## config.mk

```make
export PLATFORM = ihp-sg13g2
export DESIGN_NAME = seq_divider
export DESIGN_NICKNAME = d
export VERILOG_FILES = /design/src/rtl/seq_divider.sv
export SDC_FILE = /design/constraint.sdc
export NUM_CORES = 1
export LEC_CHECK = 0
export ABC_AREA = 1
export BUFFER_PORTS_ARGS = -buffer_cell sg13g2_buf_2
export CELL_PAD_IN_SITES_DETAIL_PLACEMENT = 1
export CELL_PAD_IN_SITES_GLOBAL_PLACEMENT = 1
export CORE_ASPECT_RATIO = 2
export CORE_UTILIZATION = 46
export DETAILED_ROUTE_END_ITERATION = 8
export GPL_TIMING_DRIVEN = 0
export PLACE_DENSITY_LB_ADDON = 0.1
export SYNTH_ARGS = -nofsm -noshare
export SYNTH_HDL_FRONTEND = slang
export SYNTH_SLANG_ARGS = --single-unit
```

## constraint.sdc

```tcl
create_clock -name clk -period 1.88 [get_ports clk]
set_input_delay 0.094 -clock clk [delete_from_list [all_inputs] [get_ports clk]]
set_output_delay 0.094 -clock clk [all_outputs]
set_load 0.03 [all_outputs]
```

## src/rtl/seq_divider.sv

```systemverilog
// Multi-cycle radix-2 restoring integer divider, one quotient bit per clock.
// Signed or unsigned per operation; flags divide-by-zero and MIN/-1 overflow.
module seq_divider #(
    parameter int unsigned WIDTH = 8
) (
    input  logic             clk,
    input  logic             rst,
    input  logic             start,
    input  logic             signed_mode,
    input  logic [WIDTH-1:0] dividend,
    input  logic [WIDTH-1:0] divisor,
    output logic             busy,
    output logic             done,
    output logic [WIDTH-1:0] quotient,
    output logic [WIDTH-1:0] remainder,
    output logic             div_by_zero,
    output logic             overflow
);

    localparam int unsigned CNT_W = $clog2(WIDTH + 1);
    localparam logic [CNT_W-1:0] CNT_LAST = CNT_W'(WIDTH - 1);
    localparam logic [CNT_W-1:0] CNT_ONE  = CNT_W'(1);
    localparam logic [WIDTH-1:0] MIN_VAL  = {1'b1, {(WIDTH-1){1'b0}}};
    localparam logic [WIDTH-1:0] ZERO_W   = '0;

    typedef enum logic [1:0] {StIdle, StCalc, StFix} state_t;

    state_t           state;
    logic [CNT_W-1:0] cnt;
    logic [WIDTH-1:0] q_work;
    logic [WIDTH-1:0] dsr_mag;
    logic [WIDTH:0]   r_work;
    logic             neg_q, neg_r, dz_pend, ov_pend;

    logic             dvd_neg, dsr_neg, is_zero, is_ovf, q_bit;
    logic [WIDTH-1:0] dvd_abs, dsr_abs, q_next;
    logic [WIDTH:0]   r_shift, r_diff, r_next;

    // Negating MIN in WIDTH bits yields the correct unsigned magnitude 2^(WIDTH-1).
    always_comb begin
        dvd_neg = signed_mode & dividend[WIDTH-1];
        dsr_neg = signed_mode & divisor[WIDTH-1];
        dvd_abs = dvd_neg ? (ZERO_W - dividend) : dividend;
        dsr_abs = dsr_neg ? (ZERO_W - divisor) : divisor;
        is_zero = (divisor == '0);
        is_ovf  = signed_mode && (dividend == MIN_VAL) && (divisor == '1);
    end

    // q_work doubles as the dividend shift register; quotient bits enter at the LSB.
    always_comb begin
        r_shift = (r_work << 1) | {{WIDTH{1'b0}}, q_work[WIDTH-1]};
        r_diff  = r_shift - {1'b0, dsr_mag};
        q_bit   = (r_shift >= {1'b0, dsr_mag});
        r_next  = q_bit ? r_diff : r_shift;
        q_next  = {q_work[WIDTH-2:0], q_bit};
    end

    always_ff @(posedge clk) begin
        if (rst) begin
            state       <= StIdle;
            cnt         <= '0;
            q_work      <= '0;
            r_work      <= '0;
            dsr_mag     <= '0;
            neg_q       <= 1'b0;
            neg_r       <= 1'b0;
            dz_pend     <= 1'b0;
            ov_pend     <= 1'b0;
            busy        <= 1'b0;
            done        <= 1'b0;
            quotient    <= '0;
            remainder   <= '0;
            div_by_zero <= 1'b0;
            overflow    <= 1'b0;
        end else begin
            done <= 1'b0;
            unique case (state)
                StIdle: begin
                    if (start) begin
                        busy        <= 1'b1;
                        div_by_zero <= 1'b0;
                        overflow    <= 1'b0;
                        cnt         <= '0;
                        dsr_mag     <= dsr_abs;
                        if (is_zero) begin
                            q_work  <= '1;
                            r_work  <= {1'b0, dividend};
                            neg_q   <= 1'b0;
                            neg_r   <= 1'b0;
                            dz_pend <= 1'b1;
                            ov_pend <= 1'b0;
                            state   <= StFix;
                        end else if (is_ovf) begin
                            q_work  <= MIN_VAL;
                            r_work  <= '0;
                            neg_q   <= 1'b0;
                            neg_r   <= 1'b0;
                            dz_pend <= 1'b0;
                            ov_pend <= 1'b1;
                            state   <= StFix;
                        end else begin
                            q_work  <= dvd_abs;
                            r_work  <= '0;
                            neg_q   <= dvd_neg ^ dsr_neg;
                            neg_r   <= dvd_neg;
                            dz_pend <= 1'b0;
                            ov_pend <= 1'b0;
                            state   <= StCalc;
                        end
                    end
                end
                StCalc: begin
                    q_work <= q_next;
                    r_work <= r_next;
                    cnt    <= cnt + CNT_ONE;
                    if (cnt == CNT_LAST) begin
                        state <= StFix;
                    end
                end
                StFix: begin
                    quotient    <= neg_q ? (ZERO_W - q_work) : q_work;
                    remainder   <= neg_r ? (ZERO_W - r_work[WIDTH-1:0]) : r_work[WIDTH-1:0];
                    div_by_zero <= dz_pend;
                    overflow    <= ov_pend;
                    done        <= 1'b1;
                    busy        <= 1'b0;
                    state       <= StIdle;
                end
                default: state <= StIdle;
            endcase
        end
    end

endmodule

```

==> results of run 1 <==
routing by layer:
layer	share of wire	GRT usage
Metal5	0	0
Metal3	0.33	0.107
Metal2	0.61	0.272
Metal4	0.059	0.00451
power breakdown:
group	internal [mW]	switching [mW]
logic	0.259	0.459
registers	1.72	0.0788
clock network	0.356	0.285
total	2.34	0.823
worst register-to-register path, stage delays in order, from the launching register on:
cell and delay [ns]:
dfrbpq_1 0.21, inv_4 0.06, nand2_2 0.07, a21oi_2 0.10, nand2_2 0.06, nand3_1 0.06
nand2_2 0.06, nand2_1 0.05, nand2_2 0.07, nand2_2 0.04, nand3_1 0.10, nand3_1 0.09
nand3_1 0.17, buf_4 0.13, buf_2 0.12, a21oi_1 0.08, o21ai_1 0.08, a21oi_1 0.07
worst paths after layout:
check / to
worst min-delay path: q_work[0]
worst max-delay path: r_work[5]
worst max register to register: r_work[5]
worst min register to register: cnt[2]
cells in the final DEF, fill, tap and decap left out, types with 6 or more instances in the layout:
cell type   n
a21oi_1    56
a22oi_1    23
o21ai_1    46
buf_2      39
xnor2_1    27
inv_1      45
nor2_1     30
nand3_1    12
buf_1      26
nand2_2     6
nand2b_1    7
tiehi      54
dfrbpq_1   54
buf_8       9
nand2_1    57
cell type report:
class                   count  share of cell area
flip-flops and latches     54               0.393
multi-input cells         282               0.393
repair buffers             53              0.0677
tie cells                  54              0.0583
inverters                  46              0.0391
clock buffers               9              0.0316
plain buffers              13              0.0151
clock inverters             2             0.00162
cells by family after synthesis:
logic type / after synthesis / synth area share
buffers and inverters: 59 / 0.0642
AOI/OAI and AO/OA: 127 / 0.213
DFF: 54 / 0.468
other: 1 / 0.00128
xor gates and xnor gates: 31 / 0.0796
and+or+nand+nor: 124 / 0.174
sequential cells by signal (all words and copies together) (netlist names), 2 cells and up:
register   flops
q_work         8
cnt            4
remainder      8
r_work         8
quotient       8
state          2
dsr_mag        8
through the flow:
stage          std cells  power [mW]  utilization  setup WS (ns)
5_1_grt              513        3.31        0.558        -0.0250
6_report             513        3.16        0.558          0.131
2_1_floorplan        449        2.28            -          0.480
4_1_cts              512        3.17        0.556         0.0429
3_5_place_dp         501        2.52        0.538         0.0642
3_3_place_gp         487        2.47        0.530          0.197
repair_timing:
action / in CTS / in global routing
setup endpoints to repair: 0 / 10
setup buffers: 0 / 1
endpoints found under the hold margin: 0 / 0
resized for setup: 0 / 4
==> metrics.txt, run 1 <==
Synth Register Bits=54; CP top delay family=simple AND/OR/NAND/NOR gates; Vert. Die Dim=192 µm; Synth top area share=0.468; Critical Path Fanout Max=8; Antenna Nets Post-Route=0; FP Rows=41; reg2reg setup slack=approximately 0.13 ns; Slew Limit Fails=0; vias per cell=5.78; Metal3 WL=roughly 4.5 mm; IO Pins=40; Worst Setup Path Type=register to register; Tapcell Cnt=0; post-synth cell types=25; Layout Skew=about 0.0039 ns; Clock transition at path regs=0.03 ns; CTS buffer count=9; maximum clock insertion buffer count=2; share of layout cells above drive strength 1=0.119; most used cell, CP=nand2_2; CORE AREA=12100 µm²; Worst Setup Start Kind=register; gr ovfl total=0; Max VDD drop=6.77 mV; top cell type by total area after synthesis=dfrbpq_1; Design Area, Final=6720 µm²; drt total wl=13.6 mm; Initial Utilization=0.469; largest net degree at the start of global routing=9; Hold Crit Class=input port to register; Worst EP required=just under 2 ns; Nets=533; placed cell area=between 6000 and 7000 µm²; first-pass GRT wire length=around 21 mm; sequential area share after synthesis=0.468; Post-Syn Area per Cell=14.3 µm²; IO buf count=38; Tot GR Track Use=0.0915; via count=2966; area delta synth->final=19.0%; Final period util=0.930; slowest stage delay, CP=0.21 ns; Hold-fix buffers, CTS=0; crit path cell chain=inv_4, nand2_2, a21oi_2, nand2_2, nand3_1, nand2_2, nand2_1, nand2_2, nand2_2, nand3_1, nand3_1, nand3_1, buf_4, buf_2, a21oi_1, o21ai_1, a21oi_1; Sink Count=54; worst-skew pair later-pin latency=0.18 ns; top-count cell post-synth=nand2_1; critical path depth=17; relative slew slack=0.857; Final Wtd Congestion=0.497; Slew @ Worst Pin=0.360 ns; worst reg2reg startpoint=r_work[0]; pins over their fanout limit=0; DR iter-0 viols=194; Worst path slowest cell=dfrbpq_1; routed wl Metal4=around 800 µm; ys flop type=dfrbpq_1; Multi-input gate area=approximately 2600 µm²; Remaining DRCs=0; CP startpoint=r_work[0]; Routed WL per cell=26.4 µm; initial antenna violation count=0; fmax=between 500 and 600 MHz; Pwr Density=470 nW/µm²; Die Width=113 µm; hold_ws=0.133 ns; Post-Syn Area=roughly 5700 µm²; WHS Path Cells=2; die area=approximately 22000 µm²; Post-Route Setup TNS=0 ns; worst r2r path cells=17; yosys warns=1; clock root buffer=buf_8; Hold Vio Cnt, Final=0; DP Wirelength=about 11 mm; Hold Crit Start=rst; worst endpoint data arrival time=1.81 ns; Synth area leaders=dfrbpq_1 47%, a21oi_1 9.0%, o21ai_1 7.4%, nand2_1 7.3%, xnor2_1 6.9%; Syn Inst Count=around 400; Reg area=approximately 2600 µm²; Final min period=1.75 ns; antenna diode count=0; Metal2 WL=between 8 and 9 mm; H-tree Lvls=3; Synth top cells by count=57 x nand2_1, 56 x a21oi_1, 54 x dfrbpq_1; leak pwr=308 nW; Crit. End Element=register; status=finished clean; Crit path buffers/inverters=3; max-cap violations=0; 1st-pass router iterations=4; CTS tree=done; vias in the first global route=about 3100; final setup vio count=0; Filler cells=881
(Power assumes the default switching activity.)
==> inputs of run 2 (changes only) <==
Settings changed: PLACE_DENSITY set to 0.82, PLACE_DENSITY_LB_ADDON 0.1 to unset.
==> metrics.txt, run 2 (synthesis results as in run 1) <==
worst endpoint data arrival time=1.76 ns (-0.05 ns); FP Rows=41 (unchanged); final setup vio count=0 (unchanged); CTS tree=done; Tot GR Track Use=0.0935 (+0.00205); gr ovfl total=0 (unchanged); maximum clock insertion buffer count=2 (unchanged); vias per cell=5.94 (+2.7%); Crit. End Element=register; antenna diode count=0 (unchanged); Worst Setup Path Type=register to register; Worst EP required=1.92 ns (-0.02 ns); pins over their fanout limit=0 (unchanged); die area=21700 µm² (unchanged); Max VDD drop=3.66 mV (-46%); Sink Count=54 (unchanged); most frequent cells in the layout=57 x nand2_1, 55 x a21oi_1, 54 x tiehi; Design Area, Final=6740 µm² (+0.22%); Worst path slowest cell=dfrbpq_1; Hold-fix buffers, CTS=0 (unchanged); Slew Limit Fails=0 (unchanged); Hold Crit Class=input port to register; Critical Path Fanout Max=8 (unchanged); max-cap violations=0 (unchanged); RSZ-0062 raised after global routing=no; Post-Route Setup TNS=0 ns (unchanged); area delta synth->final=19.2%; leak pwr=306 nW (-0.80%); Clock transition at path regs=0.03 ns (about the same); status=finished clean; Die Width=113 µm (unchanged); IO Pins=40 (unchanged); vias in the first global route=3135 (+1.9%); Final period util=0.912 (-0.0183); first-pass GRT wire length=21.9 mm (+4.2%); placed cell area=6480 µm² (unchanged); most used cell, CP=nand2_2; Vert. Die Dim=192 µm (unchanged); Final Wtd Congestion=0.506 (+1.7%); CORE AREA=12100 µm² (unchanged); slowest stage delay, CP=0.21 ns (about the same); Initial Utilization=0.469 (unchanged); largest net degree at the start of global routing=9 (unchanged); CTS buffer count=9 (unchanged); DR iter-0 viols=189 (-2.6%); Worst Setup Start Kind=register; Final min period=1.71 ns (-0.0343 ns); Remaining DRCs=0 (unchanged); Antenna Nets Post-Route=0 (unchanged); relative slew slack=0.860 (+0.00326); DP Wirelength=11.5 mm (+3.5%); Layout Skew=0.00283 ns (-0.00103 ns); clock root buffer=buf_8; Routed WL per cell=27.2 µm (+2.9%); share of layout cells above drive strength 1=0.123 (+0.00366); Pwr Density=471 nW/µm² (+0.12%); H-tree Lvls=3 (unchanged); initial antenna violation count=0 (unchanged); drt total wl=14.0 mm (+3.1%); worst-skew pair later-pin latency=0.17 ns (about the same); Nets=534 (+0.19%); 1st-pass router iterations=4 (unchanged); IO buf count=38 (unchanged); fmax=583 MHz (+2.0%); Tapcell Cnt=0 (unchanged); Slew @ Worst Pin=0.351 ns (-0.00818 ns); commonest non-fill, non-tap cell in the layout=nand2_1; Hold Vio Cnt, Final=0 (unchanged); crit path cell chain=inv_4, nand2_2, a21oi_2, nand2_2, nand3_1, nand2_2, nand2_1, nand2_2, nand2_2, nand3_1, nand3_1, nand3_1, buf_4, buf_2, a21oi_1, o21ai_1, a21oi_2; hold_ws=0.145 ns (+0.0118 ns); via count=3052 (+2.9%)
## run 2: cell count changes in the layout (fill, tap and decap cells not counted)
cell,before,now
a21oi_1,56,55
a21oi_2,1,2
buf_1,26,27
dfrbpq_1,54,53
dfrbpq_2,0,1
## run 2: cell type report
type | count | area, µm²
Fill cell | 884 | 5310
Clock inverter | 2 | 10.9
Sequential cell | 54 | 2650
Timing Repair Buffer | 54 | 463
Inverter | 46 | 263
Buffer | 13 | 102
Multi-Input combinational cell | 282 | 2650
Tie cell | 54 | 392
Clock buffer | 9 | 212
## run 2: power breakdown
group	switching (mW)	internal, mW	total [mW]
clock network	0.279	0.356	0.635
logic	0.469	0.263	0.732
registers	0.0802	1.73	1.81
## run 2: final timing paths
kind              start          to  slack, ns  cells past startpoint
max           r_work[0]   r_work[3]       0.17                     17
max reg2reg   r_work[0]   r_work[3]       0.17                     17
min reg2reg      cnt[3]      cnt[3]       0.30                      1
min          divisor[7]  dsr_mag[7]       0.15                      3
## run 2: critical path, delay by kind of cell (launching register included)
kind / cells / cell delay [ns]
AOI/OAI and AO/OA: 4 / 0.37
buffers and inverters: 3 / 0.29
DFF: 1 / 0.21
and+or+nand+nor: 10 / 0.74
## run 2: per-stage QoR
stage	util	std cells	total power [mW]	worst slack (ns)
final	0.559	514	3.17	0.165
after global routing	0.559	514	3.32	0.00860
after CTS	0.557	513	3.17	0.0781
after detailed placement	0.538	501	2.52	0.0375
after global placement	0.530	487	2.47	0.235
after floorplan	-	449	2.28	0.480
## run 2: layer usage
layer,wire length [µm],share of wire,track usage,vias up
Metal1,-,-,-,1545
Metal2,8540,0.61,0.281,1403
Metal5,19,0.0014,0,-
Metal4,1070,0.077,0.00472,2
Metal3,4350,0.31,0.107,102
## run 2: timing repair
action                                  CTS  global route
endpoints found under the hold margin     0             0
endpoints found under the setup margin    1            11
resized for setup                         0             6
setup buffers                             1             1
pin swaps                                 1             0
==> inputs of run 3 (changes only) <==
Settings changed: CAP_MARGIN set to 20, CORE_MARGIN set to 17.
==> metrics.txt, run 3 (synthesis results as in run 1) <==
FP Rows=40 (-2.4%); maximum clock insertion buffer count=2 (unchanged); pins over their fanout limit=0 (unchanged); vias in the first global route=3035 (-3.2%); layer with the highest usage=Metal2; gr ovfl total=0 (unchanged); Worst EP required=1.93 ns (about the same); Initial Utilization=0.481 (+0.0117); antenna diode count=0 (unchanged); Tot GR Track Use=0.0923 (-0.00120); Pwr Density=471 nW/µm² (about the same); most used cell, CP=nand2_2; Tapcell Cnt=0 (unchanged); Final Wtd Congestion=0.499 (-1.4%); relative slew slack=0.822 (-0.0378); vias per cell=5.90 (-0.65%); worst setup margin=0.122 ns (-0.0429 ns); Hold Crit Class=input port to register; Clock transition at path regs=0.03 ns (about the same); leak pwr=287 nW (-6.0%); slowest stage delay, CP=0.21 ns (about the same); largest net degree at the start of global routing=9 (unchanged); IO Pins=40 (unchanged); RSZ-0062 raised after global routing=no; Crit path buffers/inverters=3 (unchanged); clock root buffer=buf_8; Metal3 Usage GRT=0.104 (-0.00319); Metal4 Use GR=0.00611 (+0.00139); IO buf count=38 (unchanged); DR iter-0 viols=220 (+16%); Filler cells=872 (-1.4%); Worst Setup Start Kind=register; Crit. End Element=register; commonest non-fill, non-tap cell in the layout=nand2_1; initial antenna violation count=0 (unchanged); Final min period=1.76 ns (+0.0429 ns); Routed WL per cell=26.4 µm (-2.7%); 1st-pass router iterations=4 (unchanged); CTS tree=done; H-tree Lvls=3 (unchanged); DP Wirelength=11.0 mm (-4.1%); Sink Count=54 (unchanged); crit path cell chain=inv_4, nand2_2, a21oi_2, nand2_2, nand3_1, nand2_2, nand2_1, nand2_2, nand2_2, nand3_1, nand3_1, nand3_1, buf_4, buf_2, a21oi_1, o21ai_1, a21oi_1; Slew Limit Fails=0 (unchanged); Layout Skew=0.00200 ns (-0.000830 ns); Max VDD drop=2.78 mV (-24%); Antenna Nets Post-Route=0 (unchanged); die area=21400 µm² (-1.4%); Vert. Die Dim=191 µm (-0.52%); CP top delay family=simple AND/OR/NAND/NOR gates; drt total wl=13.6 mm (-2.5%); Final period util=0.935 (+0.0228); first-pass GRT wire length=21.1 mm (-3.7%); max-cap violations=0 (unchanged); GRT Metal2 Usage=0.279 (-0.00170); Die Width=112 µm (-0.88%); worst-skew pair later-pin latency=0.18 ns (about the same); Slew @ Worst Pin=0.446 ns (+0.0949 ns); Worst Setup Path Type=register to register; area delta synth->final=19.2% (about the same); Setup WS pre-CTS=0.0804 ns (+0.0429 ns); Post-Route Setup TNS=0 ns (unchanged); final setup vio count=0 (unchanged); Remaining DRCs=0 (unchanged); CTS buffer count=9 (unchanged); share of layout cells above drive strength 1=0.117 (-0.00606); Critical Path Fanout Max=8 (unchanged); Hold-fix buffers, CTS=0 (unchanged); most frequent cells in the layout=57 x nand2_1, 56 x a21oi_1, 54 x dfrbpq_1, 54 x tiehi, 46 x o21ai_1; CORE AREA=11800 µm² (-2.4%); status=finished clean; worst endpoint data arrival time=1.81 ns (+0.05 ns); via count=3038 (-0.46%); Worst path slowest cell=dfrbpq_1; fmax=569 MHz (-2.4%); Nets=535 (+0.19%); Hold Vio Cnt, Final=0 (unchanged)
## run 3: worst paths after layout
| check | startpoint | to | slack (ns) | cells after the start |
|---|---|---|---|---|
| worst max-delay path | r_work[0] | r_work[3] | 0.12 | 17 |
| worst min-delay path | divisor[7] | dsr_mag[7] | 0.14 | 3 |
| worst max register to register | r_work[0] | r_work[3] | 0.12 | 17 |
| worst min register to register | cnt[2] | cnt[2] | 0.28 | 2 |
## run 3: area by class of cell
class | count | area, µm² | area share
tie cells | 54 | 392 | 0.0582
clock inverters | 2 | 10.9 | 0.00162
multi-input cells | 282 | 2640 | 0.392
plain buffers | 13 | 102 | 0.0151
inverters | 46 | 263 | 0.0391
clock buffers | 9 | 212 | 0.0315
repair buffers | 55 | 470 | 0.0698
flip-flops and latches | 54 | 2650 | 0.393
## run 3: where the power goes
group | switching, mW | internal [mW]
Clock | 0.279 | 0.356
Sequential | 0.0787 | 1.73
Combinational | 0.468 | 0.266
Total | 0.825 | 2.35
## run 3: stage by stage
step           total power [mW]  cells   util  hold slack [ns]  instance area [µm²]
3_3_place_gp               2.46    487  0.543            0.273                 6380
6_report                   3.17    515  0.573            0.142                 6740
5_1_grt                    3.32    515  0.573            0.137                 6740
2_1_floorplan              2.28    449      -            0.197                 6040
3_5_place_dp               2.51    501  0.551            0.280                 6480
4_1_cts                    3.16    512  0.570            0.132                 6710
## run 3: timing repair
action / CTS / global route
setup buffers: 0 / 3
endpoints found under the setup margin: 0 / 4
resized for setup: 0 / 3
## run 3: layer usage
metal | share of wire | routed length [µm] | vias to the layer above
Metal1 | - | - | 1552
Metal2 | 0.63 | 8520 | 1401
Metal3 | 0.32 | 4420 | 85
Metal4 | 0.050 | 683 | 0
Metal5 | 0 | 0 | -
## run 3: tightest hold or removal path: stages
cell and delay, ns:
buf_2 0.08, nand3_1 0.06, o21ai_1 0.05
